File: config.mk
export PLATFORM = ihp-sg13g2
export DESIGN_NAME = mux_scan_nto1
export DESIGN_NICKNAME = d
export VERILOG_FILES = /design/src/rtl/mux_pkg.sv /design/src/rtl/mux_scan_nto1_scan_ptr.sv /design/src/rtl/mux_scan_nto1.sv
export SDC_FILE = /design/constraint.sdc
export NUM_CORES = 1
export LEC_CHECK = 0
export BUFFER_PORTS_ARGS = -buffer_cell sg13g2_buf_2
export CORE_ASPECT_RATIO = 1.2
export CORE_UTILIZATION = 45
export DETAILED_ROUTE_END_ITERATION = 6
export PLACE_DENSITY = 0.76
export SLEW_MARGIN = 30
export SYNTH_ARGS = -nofsm -noshare
export SYNTH_HDL_FRONTEND = slang
export SYNTH_SLANG_ARGS = --single-unit
File: constraint.sdc
create_clock -name clk -period 1.5 [get_ports clk]
set_input_delay 0.15 -clock clk [delete_from_list [all_inputs] [get_ports clk]]
set_output_delay 0.15 -clock clk [all_outputs]
set_load 0.05 [all_outputs]
File: src/rtl/mux_pkg.sv
// Shared types and helpers for the scanning N:1 mux.
// Channel-index helper is sized for up to 64 channels.
package mux_pkg;

    typedef enum logic {
        MODE_MANUAL = 1'b0,
        MODE_SCAN   = 1'b1
    } mode_e;

    typedef enum logic {
        ST_MANUAL = 1'b0,
        ST_SCAN   = 1'b1
    } state_e;

    // Wraps at n-1 so non-power-of-2 channel counts never overrun.
    function automatic logic [6:0] next_ch(
        input logic [6:0] c,
        input logic [6:0] n
    );
        return (c == n - 7'd1) ? 7'd0 : c + 7'd1;
    endfunction

endpackage

File: src/rtl/mux_scan_nto1_scan_ptr.sv
// Round-robin scan pointer with per-channel dwell counter.
// clear forces the pointer to channel 0 for the current beat.
module scan_ptr
    import mux_pkg::*;
#(
    parameter  int N_CH    = 8,
    parameter  int DWELL_W = 8,
    localparam int SEL_W   = $clog2(N_CH)
) (
    input  logic               clk,
    input  logic               rst_n,
    input  logic               en,
    input  logic               clear,
    input  logic               valid_at_ptr,
    input  logic [DWELL_W-1:0] dwell,
    output logic [SEL_W-1:0]   ptr
);

    logic [SEL_W-1:0]   ptr_q, ptr_d, ptr_cur, ptr_nxt;
    logic [DWELL_W-1:0] cnt_q, cnt_d, cnt_cur;

    always_comb begin
        ptr_cur = clear ? '0 : ptr_q;
        cnt_cur = clear ? '0 : cnt_q;
        ptr_nxt = SEL_W'(next_ch(7'(ptr_cur), 7'(N_CH)));
        ptr_d   = ptr_q;
        cnt_d   = cnt_q;
        if (en) begin
            if (valid_at_ptr && (cnt_cur != dwell)) begin
                ptr_d = ptr_cur;
                cnt_d = cnt_cur + 1'b1;
            end else begin
                // Dwell exhausted, or empty channel skipped.
                ptr_d = ptr_nxt;
                cnt_d = '0;
            end
        end
    end

    always_ff @(posedge clk or negedge rst_n) begin
        if (!rst_n) begin
            ptr_q <= '0;
            cnt_q <= '0;
        end else begin
            ptr_q <= ptr_d;
            cnt_q <= cnt_d;
        end
    end

    assign ptr = ptr_cur;

endmodule

File: src/rtl/mux_scan_nto1.sv
// Registered N:1 mux with valid/ready output and round-robin scan mode.
module mux_scan_nto1
    import mux_pkg::*;
#(
    parameter  int N_CH    = 8,
    parameter  int W       = 8,
    parameter  int DWELL_W = 8,
    localparam int SEL_W   = $clog2(N_CH)
) (
    input  logic                clk,
    input  logic                rst_n,
    input  logic [N_CH*W-1:0]   in_data,
    input  logic [N_CH-1:0]     in_valid,
    input  logic                mode,
    input  logic [SEL_W-1:0]    sel,
    input  logic [DWELL_W-1:0]  dwell,
    output logic [W-1:0]        out_data,
    output logic                out_valid,
    input  logic                out_ready,
    output logic [SEL_W-1:0]    out_ch,
    output logic                sel_err
);

    state_e           state_q, state_d;
    logic [W-1:0]     out_data_q, out_data_d;
    logic             out_valid_q, out_valid_d;
    logic [SEL_W-1:0] out_ch_q, out_ch_d;
    logic             sel_err_q, sel_err_d;

    logic             cap, is_scan, sel_ok;
    logic             scan_en, scan_clr;
    logic [SEL_W-1:0] scan_ch, ch_idx;
    logic [W-1:0]     data_at_ch;
    logic             valid_at_ch;

    always_comb begin
        cap         = !out_valid_q || out_ready;
        is_scan     = (mode == MODE_SCAN);
        sel_ok      = {1'b0, sel} < (SEL_W+1)'(N_CH);
        scan_en     = cap && is_scan;
        scan_clr    = scan_en && (state_q == ST_MANUAL);
        ch_idx      = is_scan ? scan_ch : sel;
        data_at_ch  = in_data[int'(ch_idx)*W +: W];
        valid_at_ch = in_valid[ch_idx];
    end

    scan_ptr #(
        .N_CH    (N_CH),
        .DWELL_W (DWELL_W)
    ) u_scan_ptr (
        .clk          (clk),
        .rst_n        (rst_n),
        .en           (scan_en),
        .clear        (scan_clr),
        .valid_at_ptr (valid_at_ch),
        .dwell        (dwell),
        .ptr          (scan_ch)
    );

    always_comb begin
        state_d     = state_q;
        out_data_d  = out_data_q;
        out_valid_d = out_valid_q;
        out_ch_d    = out_ch_q;
        sel_err_d   = 1'b0;
        if (cap) begin
            state_d = is_scan ? ST_SCAN : ST_MANUAL;
            if (is_scan || sel_ok) begin
                out_valid_d = valid_at_ch;
                if (valid_at_ch) begin
                    out_data_d = data_at_ch;
                    out_ch_d   = ch_idx;
                end
            end else begin
                // Out-of-range manual select: drop the beat, keep data/ch.
                out_valid_d = 1'b0;
                sel_err_d   = 1'b1;
            end
        end
    end

    always_ff @(posedge clk or negedge rst_n) begin
        if (!rst_n) begin
            state_q     <= ST_MANUAL;
            out_data_q  <= '0;
            out_valid_q <= 1'b0;
            out_ch_q    <= '0;
            sel_err_q   <= 1'b0;
        end else begin
            state_q     <= state_d;
            out_data_q  <= out_data_d;
            out_valid_q <= out_valid_d;
            out_ch_q    <= out_ch_d;
            sel_err_q   <= sel_err_d;
        end
    end

    assign out_data  = out_data_q;
    assign out_valid = out_valid_q;
    assign out_ch    = out_ch_q;
    assign sel_err   = sel_err_q;

endmodule

File: ihp-sg13g2_excerpts/config.mk
# From ihp-sg13g2/config.mk (excerpt)
# The design's config.mk overrides what is set with ?=.
export DONT_USE_CELLS += \
sg13g2_lgcp_1 \
sg13g2_sighold \
sg13g2_slgcp_1 \
sg13g2_dfrbp_2
export IO_PLACER_V ?= Metal2
export IO_PLACER_H ?= Metal3
export MIN_ROUTING_LAYER    ?= Metal2
export MAX_ROUTING_LAYER    ?= Metal5
File: ihp-sg13g2_excerpts/tech.lef
# From ihp-sg13g2/lef/sg13g2_tech.lef (excerpt)
LAYER Metal1
  TYPE ROUTING ;
  DIRECTION HORIZONTAL ;
  PITCH 0.42 ;
  WIDTH 0.16 ;
END Metal1
LAYER Metal2
  TYPE ROUTING ;
  DIRECTION VERTICAL ;
  PITCH 0.48 ;
  WIDTH 0.20 ;
END Metal2
LAYER Metal3
  TYPE ROUTING ;
  DIRECTION HORIZONTAL ;
  PITCH 0.42 ;
  WIDTH 0.20 ;
END Metal3
LAYER Metal4
  TYPE ROUTING ;
  DIRECTION VERTICAL ;
  PITCH 0.48 ;
  WIDTH 0.20 ;
END Metal4
LAYER Metal5
  TYPE ROUTING ;
  DIRECTION HORIZONTAL ;
  PITCH 0.42 ;
  WIDTH 0.20 ;
END Metal5
# From ihp-sg13g2/lef/sg13g2_stdcell.lef (excerpt)
SITE CoreSite
  CLASS CORE ;
  SIZE 0.48 BY 3.78 ;
END CoreSite
File: ihp-sg13g2_excerpts/setRC.tcl
# From ihp-sg13g2/setRC.tcl (excerpt)
# kohm/um and pF/um, for estimates until the routed wires are extracted.
set_layer_rc -layer Metal2 -resistance 2.53519E-03 -capacitance 1.69121E-04
set_layer_rc -layer Metal3 -resistance 1.54329E-03 -capacitance 1.82832E-04
set_layer_rc -layer Metal4 -resistance 6.31424E-04 -capacitance 1.66454E-04
set_layer_rc -layer Metal5 -resistance 6.84051E-04 -capacitance 8.57431E-05
set_wire_rc -signal -resistance 2.07259E-03 -capacitance 1.73072E-04
set_wire_rc -clock -resistance 2.48603E-03 -capacitance 1.44812E-04
File: ihp-sg13g2_excerpts/cells.lib
/* Parts of the Liberty data used for synthesis and timing (excerpt, values as in the source).
   Cells: for some kinds of gate, the type with the most instances after synthesis of the first run.
   Some cells of the worst setup path after layout of the first run are included. Some of that
   path's arcs have their delay table, with only the index points near the path's slews and loads.
   Of an arc's conditions, only those that set its delay on the path are kept. Everything else is
   left out. */
/* ihp-sg13g2/lib/sg13g2_stdcell_typ_1p20V_25C.lib */
library (sg13g2_stdcell_typ_1p20V_25C) {
  delay_model : table_lookup;
  capacitive_load_unit (1,pf);
  leakage_power_unit : "1pW";
  time_unit : "1ns";
  voltage_unit : "1V";
  nom_temperature : 25;
  nom_voltage : 1.2;
  operating_conditions (sg13g2_stdcell_typ_1p20V_25C) {
    process : 1;
    temperature : 25;
    voltage : 1.2;
  }
  lu_table_template (TIMING_DELAY_7x7ds1) {
    variable_1 : input_net_transition;
    variable_2 : total_output_net_capacitance;
  }
  cell (sg13g2_a21oi_1) {
    area : 9.072;
    pin (Y) {
      direction : "output";
      function : "!((A1*A2)+B1)";
      max_capacitance : 0.3;
      timing () {
        related_pin : "B1";
        timing_sense : negative_unate;
        timing_type : combinational;
        when : "(A1 * !A2)";
        cell_rise (TIMING_DELAY_7x7ds1) {
          index_1 ("0.0186, 0.0966");
          index_2 ("0.001, 0.0234");
          values ( \
            "0.0442518, 0.177882", \
            "0.0714742, 0.213119" \
          );
        }
      }
    }
    pin (A1) {
      direction : "input";
      capacitance : 0.00301392;
    }
    pin (A2) {
      direction : "input";
      capacitance : 0.00304949;
    }
    pin (B1) {
      direction : "input";
      capacitance : 0.00287829;
    }
  }
  cell (sg13g2_buf_1) {
    area : 7.2576;
    pin (X) {
      direction : "output";
      function : "A";
      max_capacitance : 0.3;
      timing () {
        related_pin : "A";
        timing_sense : positive_unate;
        timing_type : combinational;
        cell_rise (TIMING_DELAY_7x7ds1) {
          index_1 ("0.0186, 0.0966");
          index_2 ("0.001, 0.0234");
          values ( \
            "0.0497009, 0.115315", \
            "0.0829743, 0.149228" \
          );
        }
      }
    }
    pin (A) {
      direction : "input";
      capacitance : 0.00226339;
    }
  }
  cell (sg13g2_dfrbpq_1) {
    area : 48.9888;
    cell_leakage_power : 510.516;
    pin (Q) {
      direction : "output";
      function : "IQ";
      max_capacitance : 0.3;
    }
    pin (CLK) {
      direction : "input";
      capacitance : 0.00276968;
    }
    pin (D) {
      direction : "input";
      capacitance : 0.00141962;
    }
    pin (RESET_B) {
      direction : "input";
      capacitance : 0.00508666;
    }
    ff (IQ,IQN) {
      clear : "RESET_B'";
      clocked_on : "CLK";
      next_state : "D";
    }
  }
  cell (sg13g2_dfrbpq_2) {
    area : 50.8032;
    pin (Q) {
      direction : "output";
      function : "IQ";
      max_capacitance : 0.6;
      timing () {
        related_pin : "CLK";
        timing_sense : non_unate;
        timing_type : rising_edge;
        cell_rise (TIMING_DELAY_7x7ds1) {
          index_1 ("0.0186, 0.0966");
          index_2 ("0.001, 0.0468");
          values ( \
            "0.167479, 0.239245", \
            "0.205028, 0.276785" \
          );
        }
      }
    }
    pin (CLK) {
      direction : "input";
      capacitance : 0.00277906;
    }
    pin (D) {
      direction : "input";
      capacitance : 0.00142328;
    }
    pin (RESET_B) {
      direction : "input";
      capacitance : 0.00513072;
    }
    ff (IQ,IQN) {
      clear : "RESET_B'";
      clocked_on : "CLK";
      next_state : "D";
    }
  }
  cell (sg13g2_inv_1) {
    area : 5.4432;
    cell_leakage_power : 63.0032;
    pin (Y) {
      direction : "output";
      function : "!(A)";
      max_capacitance : 0.3;
    }
    pin (A) {
      direction : "input";
      capacitance : 0.00286745;
    }
  }
  cell (sg13g2_mux4_1) {
    area : 38.1024;
    pin (X) {
      direction : "output";
      function : "(A0*(!S0*!S1))+(A1*(S0*!S1))+(A2*(!S0*S1))+(A3*(S0*S1))";
      max_capacitance : 0.3;
      timing () {
        related_pin : "S0";
        timing_sense : negative_unate;
        timing_type : combinational;
        when : "(A2 * !A3 * S1)";
        cell_fall (TIMING_DELAY_7x7ds1) {
          index_1 ("0.0186, 0.0966");
          index_2 ("0.001, 0.0234, 0.039");
          values ( \
            "0.194835, 0.275779, 0.316005", \
            "0.234428, 0.315231, 0.355565" \
          );
        }
      }
    }
    pin (A0) {
      direction : "input";
      capacitance : 0.0027824;
    }
    pin (A1) {
      direction : "input";
      capacitance : 0.00275974;
    }
    pin (A2) {
      direction : "input";
      capacitance : 0.00278105;
    }
    pin (A3) {
      direction : "input";
      capacitance : 0.00284281;
    }
    pin (S0) {
      direction : "input";
      capacitance : 0.00824878;
    }
    pin (S1) {
      direction : "input";
      capacitance : 0.00501805;
    }
  }
  cell (sg13g2_nor2b_2) {
    area : 12.7008;
    pin (Y) {
      direction : "output";
      function : "!(A+!B_N)";
      max_capacitance : 0.6;
      timing () {
        related_pin : "B_N";
        timing_sense : positive_unate;
        timing_type : combinational;
        cell_rise (TIMING_DELAY_7x7ds1) {
          index_1 ("0.0186, 0.0966, 0.174");
          index_2 ("0.001, 0.0468");
          values ( \
            "0.0785573, 0.213982", \
            "0.116584, 0.252127", \
            "0.14183, 0.278166" \
          );
        }
      }
    }
    pin (A) {
      direction : "input";
      capacitance : 0.00567165;
    }
    pin (B_N) {
      direction : "input";
      capacitance : 0.00268047;
    }
  }
  cell (sg13g2_o21ai_1) {
    area : 9.072;
    cell_leakage_power : 126.64;
    pin (Y) {
      direction : "output";
      function : "!((A1+A2)*B1)";
      max_capacitance : 0.3;
      timing () {
        related_pin : "A2";
        timing_sense : negative_unate;
        timing_type : combinational;
        cell_fall (TIMING_DELAY_7x7ds1) {
          index_1 ("0.0186, 0.0966, 0.174");
          index_2 ("0.001, 0.0234");
          values ( \
            "0.0393224, 0.133673", \
            "0.0625656, 0.168741", \
            "0.0752713, 0.197652" \
          );
        }
      }
    }
    pin (A1) {
      direction : "input";
      capacitance : 0.00337155;
    }
    pin (A2) {
      direction : "input";
      capacitance : 0.0033406;
    }
    pin (B1) {
      direction : "input";
      capacitance : 0.00320963;
    }
  }
}
## Cells and area after synthesis of the first run, for the excerpt's cell types

Cells by type:

| cell type | number | area (µm²) |
|---|---|---|
| o21ai_1 | 36 | 326.6 |
| dfrbpq_1 | 24 | 1175.7 |
| inv_1 | 22 | 119.8 |
| mux4_1 | 17 | 647.7 |
| a21oi_1 | 10 | 90.7 |
| buf_1 | 7 | 50.8 |
| nor2b_2 | 1 | 12.7 |
| other types (23) | 102 | 1108.5 |
| total | 219 | 3532.6 |

## Worst setup path after layout of the first run, arc by arc

Loads are pin plus wire capacitance. Wire resistance can move a delay away from a plain table lookup.

| launch | value |
|---|---|
| path kind | register -> register |
| launch clock arrival | 0.1908 ns |

Arc by arc:

| cell type | arc | transitions | wire delay to the input (ns) | input slew (ns) | fanout | load capacitance (pF) | arc delay (ns) |
|---|---|---|---|---|---|---|---|
| dfrbpq_2 | CLK to Q | rise to rise | 0.0000 | 0.0466 | 2 | 0.0078 | 0.1916 |
| nor2b_2 | B_N to Y | rise to rise | 0.0000 | 0.0310 | 2 | 0.0094 | 0.1094 |
| buf_2 | A to X | rise to rise | 0.0001 | 0.0558 | 4 | 0.0141 | 0.0941 |
| o21ai_1 | A2 to Y | rise to fall | 0.0001 | 0.0403 | 1 | 0.0054 | 0.0650 |
| o21ai_1 | A1 to Y | fall to rise | 0.0000 | 0.0550 | 2 | 0.0070 | 0.1223 |
| buf_2 | A to X | rise to rise | 0.0000 | 0.1073 | 1 | 0.0197 | 0.1258 |
| buf_16 | A to X | rise to rise | 0.0003 | 0.0524 | 8 | 0.0806 | 0.0878 |
| buf_1 | A to X | rise to rise | 0.0012 | 0.0340 | 1 | 0.0130 | 0.0914 |
| mux4_1 | S0 to X | rise to fall | 0.0002 | 0.0611 | 1 | 0.0037 | 0.2262 |
| nor2b_1 | B_N to Y | fall to fall | 0.0000 | 0.0400 | 1 | 0.0030 | 0.0730 |
| a21oi_1 | B1 to Y | fall to rise | 0.0000 | 0.0351 | 1 | 0.0082 | 0.0937 |
| o21ai_1 | A2 to Y | rise to fall | 0.0001 | 0.0931 | 1 | 0.0027 | 0.0695 |

| end of the path | value |
|---|---|
| arrival | 1.5427 ns |
| required time | 1.5748 ns |
| slack | 0.0321 ns |

==> results of run 1 <==
## per-layer routing
metal / vias up / track usage / share of wire
Metal2: 901 / 0.212 / 0.55
Metal1: 1083 / - / -
Metal3: 49 / 0.111 / 0.41
Metal4: 0 / 0 / 0.040
Metal5: - / 0 / 0
## where the power goes
group          switching [uW]  internal, uW  total (uW)
clock network             143           145         289
registers                98.9          1140        1240
logic                     625           491        1120
total                     867          1780        2650
## path summary, 6_finish.rpt
kind                                   from  slack (ns)                   to  depth (start not counted)
max in group asynchronous             rst_n        0.99  u_scan_ptr.cnt_q[6]                          2
worst max register to register    out_valid        0.03          out_data[3]                         11
worst max-delay path              out_valid        0.03          out_data[3]                         11
worst min register to register  out_data[7]        0.28          out_data[7]                          2
min in group clk                  out_ready        0.23            out_valid                          3
worst min-delay path                  rst_n        0.20            out_valid                          1
## registers in the layout, summed over array words and instances, names as in the netlist
signal	cells
out_data	8
u_scan_ptr.cnt_q	8
out_ch	3
u_scan_ptr.ptr_q	3
out_valid	1
state_q	1
## cells in the final DEF (no fill, tap or decap), types with 3 or more instances in the layout
| master | instances |
|---|---|
| nor4_1 | 5 |
| buf_1 | 29 |
| a21oi_1 | 9 |
| nor2b_1 | 7 |
| buf_4 | 7 |
| mux2_1 | 6 |
| dfrbpq_1 | 23 |
| o21ai_1 | 36 |
| and3_1 | 5 |
| nand2_1 | 16 |
| nor2_1 | 11 |
| inv_1 | 22 |
| a21o_1 | 4 |
| a21oi_2 | 4 |
| nand2b_1 | 3 |
| mux4_1 | 17 |
| nand3_1 | 8 |
| buf_2 | 107 |
| nand4_1 | 6 |
| nor3_1 | 3 |
| xnor2_1 | 4 |
## worst max-delay path, stage by stage, from the launching register on
cell and delay, ns:
dfrbpq_2 0.19, nor2b_2 0.11, buf_2 0.09, o21ai_1 0.06, o21ai_1 0.12, buf_2 0.13
buf_16 0.09, buf_1 0.09, mux4_1 0.23, nor2b_1 0.07, a21oi_1 0.09, o21ai_1 0.07
## layout make-up
class                      instances  share of cell area
sequential                        24               0.246
tie                                1             0.00152
clock buffer                       8              0.0197
inverter                          23              0.0266
multi-input combinational        156               0.428
timing repair buffer             139               0.278
## repair_timing
action	4_1_cts	5_1_grt
setup buffers	1	8
pin swaps	1	6
setup endpoints to repair	21	21
gates resized for setup	1	14
## cells by family after synthesis
kind of cell / count (synthesis)
flip-flops: 24
buffers and inverters: 38
AO/OA/AOI/OAI: 55
AND/OR/NAND/NOR: 74
other: 1
multiplexers: 23
XOR/XNOR: 4
## metrics by stage
stage	hold WS (ns)	std cells	power, uW
final	0.196	351	2650
after global routing	0.192	351	2780
after CTS	0.192	343	2590
after detailed placement	0.275	334	2300
after global placement	0.271	334	2270
after floorplan	0.247	219	1990
==> impl_metrics.ini, run 1 <==
[synth]
synth-seq-cells = 24
synth_most_common_cell = o21ai_1
synth_top_cells_by_area = dfrbpq_1, mux4_1, o21ai_1
ys_types = 30
synth_commonest_cells = o21ai_1, dfrbpq_1, inv_1
netlist_area_um2 = 3530
synth_top_area_cell = dfrbpq_1
synth_xor_area_frac = 0.0164
yosys.area.top_type_share = 0.333
synthCells = 219
avgSynthCellArea_um2 = 16.1
synth_comb_area_leader = multiplexers
synth-main-ff-cell = dfrbpq_1
syn_nets = 306
seq_area_frac_synth = 0.333
synthSimpleGateAreaFrac = 0.193
yosysWarnings = 1
synth_compound_area_frac = 0.151
synth.area.mux_share = 0.214

[route]
wl_per_cell_um = 24.7
drcViolationCount = 0
wl_metal4_um = 348
drt_iter0_markers = 132
drt-pass1-iter-count = 4
drt_wl_total_mm = 8.68
dr_wl_metal3_mm = 3.57
postRouteAntennaNets = 0
via_count = 2033
via_per_inst = 5.79
wl_metal2_mm = 4.76

[cells_and_area]
diodes = 0
layout.nets = 437
nFillCells = 409
area_growth_pct = 35.2
drive_above_1_share = 0.365
fin_util = 0.631
design_area_um2 = 4780
seq_area_um2 = 1180
multiInputGateArea_um2 = 2040

[clock_tree]
clockBufferDepth = 2
clk_latency_ns = 0.19
cts_buffers = 5
cts_max_level = 2
hold_buffers = 0
root_buffer = buf_4
clk_pin_slew_worst_paths_ns = 0.05
cts_tree = built
clock-sinks = 24

[hold_path]
holdCritPathClass = in2async

[timing]
clock_skew_ns = 0.00396
slew_viol_final = 0
rsz0062_at_grt = yes
finalHoldViolations = 0
post-route-period-util = 0.979
setup_tns_ns = 0
relSlewSlack = 0.902
drv_fanout = 0
timing.final.ws_setup_ns = 0.0321
max_clock_freq_ghz = 0.681
tightest_slew_ns = 0.245
post-route-min-period_ns = 1.47
setup_viol = 0

[placement]
hpwl_mm = 7.25
dp_slack_ns = -0.123
gp_congestion = 0.607
dpl-instance-area_um2 = 4510
io_buffers = 98

[power_and_ir_drop]
powerDensity_nw_per_um2 = 554
p_leak_uw = 0.203
vdd_ir_drop_max_uv = 3630

[global_routing]
track_usage = 0.0772
grt_max_degree = 9
antenna_found_initial = 0
overflow = 0
grt_pass1_wl_mm = 13.2
grt_pass1_vias = 2001

[floorplan]
die-area_um2 = 15300
start_util = 0.466
rows = 25
die_x_um = 116
coreArea_um2 = 7580
die_y_um = 132
ios = 100
taps = 0

[critical_path]
critPathLaunchType = register
cp_max_fo = 8
cp_data_arrival_time_ns = 1.54
worstPathRequired_ns = 1.57
critPathKind = reg2reg
end_kind = register

[outcome]
status = complete, no violations

[job]
drv_cap = 0
No activity file was read; power rests on OpenSTA's default activity.
==> inputs of run 2 (changes only) <==
--- a/config.mk
+++ b/config.mk
@@ -9,7 +9,7 @@
 export CORE_ASPECT_RATIO = 1.2
 export CORE_UTILIZATION = 45
 export DETAILED_ROUTE_END_ITERATION = 6
-export PLACE_DENSITY = 0.76
+export PLACE_DENSITY = 0.88
 export SLEW_MARGIN = 30
 export SYNTH_ARGS = -nofsm -noshare
 export SYNTH_HDL_FRONTEND = slang
==> run 2 against run 1 <==
Die area unchanged. Register-to-register slack about the same. Cell area decreased by 0.49%. Clock-buffer cell count unchanged. Critical path depth decreased by 2. Maximum frequency decreased by 0.27%. Largest cell class unchanged. Highest routed layer unchanged.
==> impl_metrics.ini, run 2 (same netlist as run 1, synthesis figures left out) <==
[timing]
max_clock_freq_ghz = 0.679
finalHoldViolations = 0
clock_skew_ns = 0.00340
rsz0062_at_grt = yes
setup_viol = 0
post-route-min-period_ns = 1.47
relSlewSlack = 0.903
drv_fanout = 0
slew_viol_final = 0
tightest_slew_ns = 0.242
timing.final.ws_setup_ns = 0.0280
post-route-period-util = 0.981

[cells_and_area]
area_growth_pct = 34.6
mostFrequentLayoutCells = buf_2, o21ai_1, buf_1, dfrbpq_1, inv_1
fin_util = 0.628
design_area_um2 = 4750
layout_commonest_cell = buf_2
nFillCells = 379
diodes = 0
drive_above_1_share = 0.367
layout.nets = 432

[global_routing]
grt_pass1_vias = 2061
track_usage = 0.0826
antenna_found_initial = 0
grt_pass1_wl_mm = 14.1
overflow = 0
grt_max_degree = 9

[floorplan]
die_x_um = 116
ios = 100
start_util = 0.466
coreArea_um2 = 7580
die-area_um2 = 15300
rows = 25
taps = 0
die_y_um = 132

[critical_path]
cp_data_arrival_time_ns = 1.53
rrSetupSlack_ns = 0.03
critPathMaxStageDelay_ns = 0.23
r2r-start = state_q
cp_top_family = multiplexers
critPathLaunchType = register
cp_max_fo = 6
cp_cell_sequence = nand2b_1 -> o21ai_1 -> buf_2 -> mux2_1 -> mux4_1 -> or2_1 -> buf_8 -> buf_8 -> o21ai_1
crit_start = state_q
critPathBufInv = 3
worstPathRequired_ns = 1.56
endpoint = out_ch[0]
r2r_end = out_ch[0]
cp_num_cells = 9
critPathKind = reg2reg
critPathSlowestCell = mux4_1
r2r_cells = 9
end_kind = register

[placement]
dp_slack_ns = -0.0887
hpwl_mm = 7.77
dpl-instance-area_um2 = 4560
gp_congestion = 0.592
io_buffers = 98

[power_and_ir_drop]
powerDensity_nw_per_um2 = 566
p_leak_uw = 0.213
switching_share = 0.330
vdd_ir_drop_max_uv = 5200
p_int_uw = 1800
total_power_uw = 2690
clkPwrFrac = 0.106
p_sw_uw = 886
combPwrFrac = 0.427
seq_power_share = 0.468

[job]
drv_cap = 0

[outcome]
status = complete, no violations

[clock_tree]
cts_buffers = 5
hold_buffers = 0
cts_max_level = 2
clock-sinks = 24
clk_latency_ns = 0.19
clockBufferDepth = 2
cts_tree = built
clk_pin_slew_worst_paths_ns = 0.05
root_buffer = buf_4

[route]
wl_per_cell_um = 26.6
via_count = 2073
postRouteAntennaNets = 0
via_per_inst = 5.99
drt_iter0_markers = 193
drcViolationCount = 0
drt-pass1-iter-count = 4
drt_wl_total_mm = 9.20

[hold_path]
holdCritPathClass = in2async
## run 2: changes by cell type in the layout (fill, tap and decap cells not counted), sizes merged
| cell | before | now |
|---|---|---|
| buf | 147 | 142 |
## run 2: worst min-delay path by stage
stage	from	end	slack, ns
floorplan	rst_n	out_ch[0]	0.25
global placement	out_ch[0]	out_ch[0]	0.27
detailed placement	out_ch[1]	out_ch[1]	0.28
CTS	rst_n	out_ch[1]	0.19
global route	rst_n	out_data[6]	0.18
finish	rst_n	out_ch[0]	0.19
## run 2: timing repair
| action | in CTS | in global routing |
|---|---|---|
| gates resized for setup | 0 | 13 |
| pin swaps | 1 | 9 |
| setup endpoints to repair | 19 | 20 |
| cloned | 0 | 0 |
| setup buffers | 1 | 3 |
## run 2: power groups by stage
stage / clock [uW] / combinational [uW] / sequential, uW
after global routing: 317 / 1230 / 1270
after detailed placement: 0 / 1070 / 1270
after floorplan: 0 / 547 / 1440
after CTS: 288 / 1080 / 1260
final: 284 / 1150 / 1260
after global placement: 0 / 1040 / 1260
## run 2: worst reg2reg max path: cells and delay by family (launching register included)
family / cells / stage delay, ns
AOI/OAI and AO/OA: 2 / 0.20
muxes: 2 / 0.41
and+or+nand+nor: 2 / 0.25
buffers and inverters: 3 / 0.30
DFF: 1 / 0.18
## run 2: routing by layer
layer	part of all wire	vias to the layer above	global-route usage	wire length (um)
Metal5	0	-	0	0
Metal1	-	1077	-	-
Metal4	0.025	0	0.00187	227
Metal3	0.37	53	0.103	3410
Metal2	0.60	943	0.246	5560
## run 2: area by class of cell
class | instances | area [um^2] | area share
inverter | 23 | 127 | 0.0267
timing repair buffer | 134 | 1310 | 0.276
sequential | 24 | 1180 | 0.248
multi-input combinational | 156 | 2040 | 0.429
tie | 1 | 7.26 | 0.00153
clock buffer | 8 | 94.3 | 0.0198
## run 2: metrics by stage
stage          instances  TNS [ns]  hold WS (ns)
2_1_floorplan        219    -0.554         0.247
3_3_place_gp         335   -0.0230         0.274
3_5_place_dp         335     -1.11         0.278
4_1_cts              343         0         0.191
5_1_grt              346     -1.00         0.185
6_report             346         0         0.194
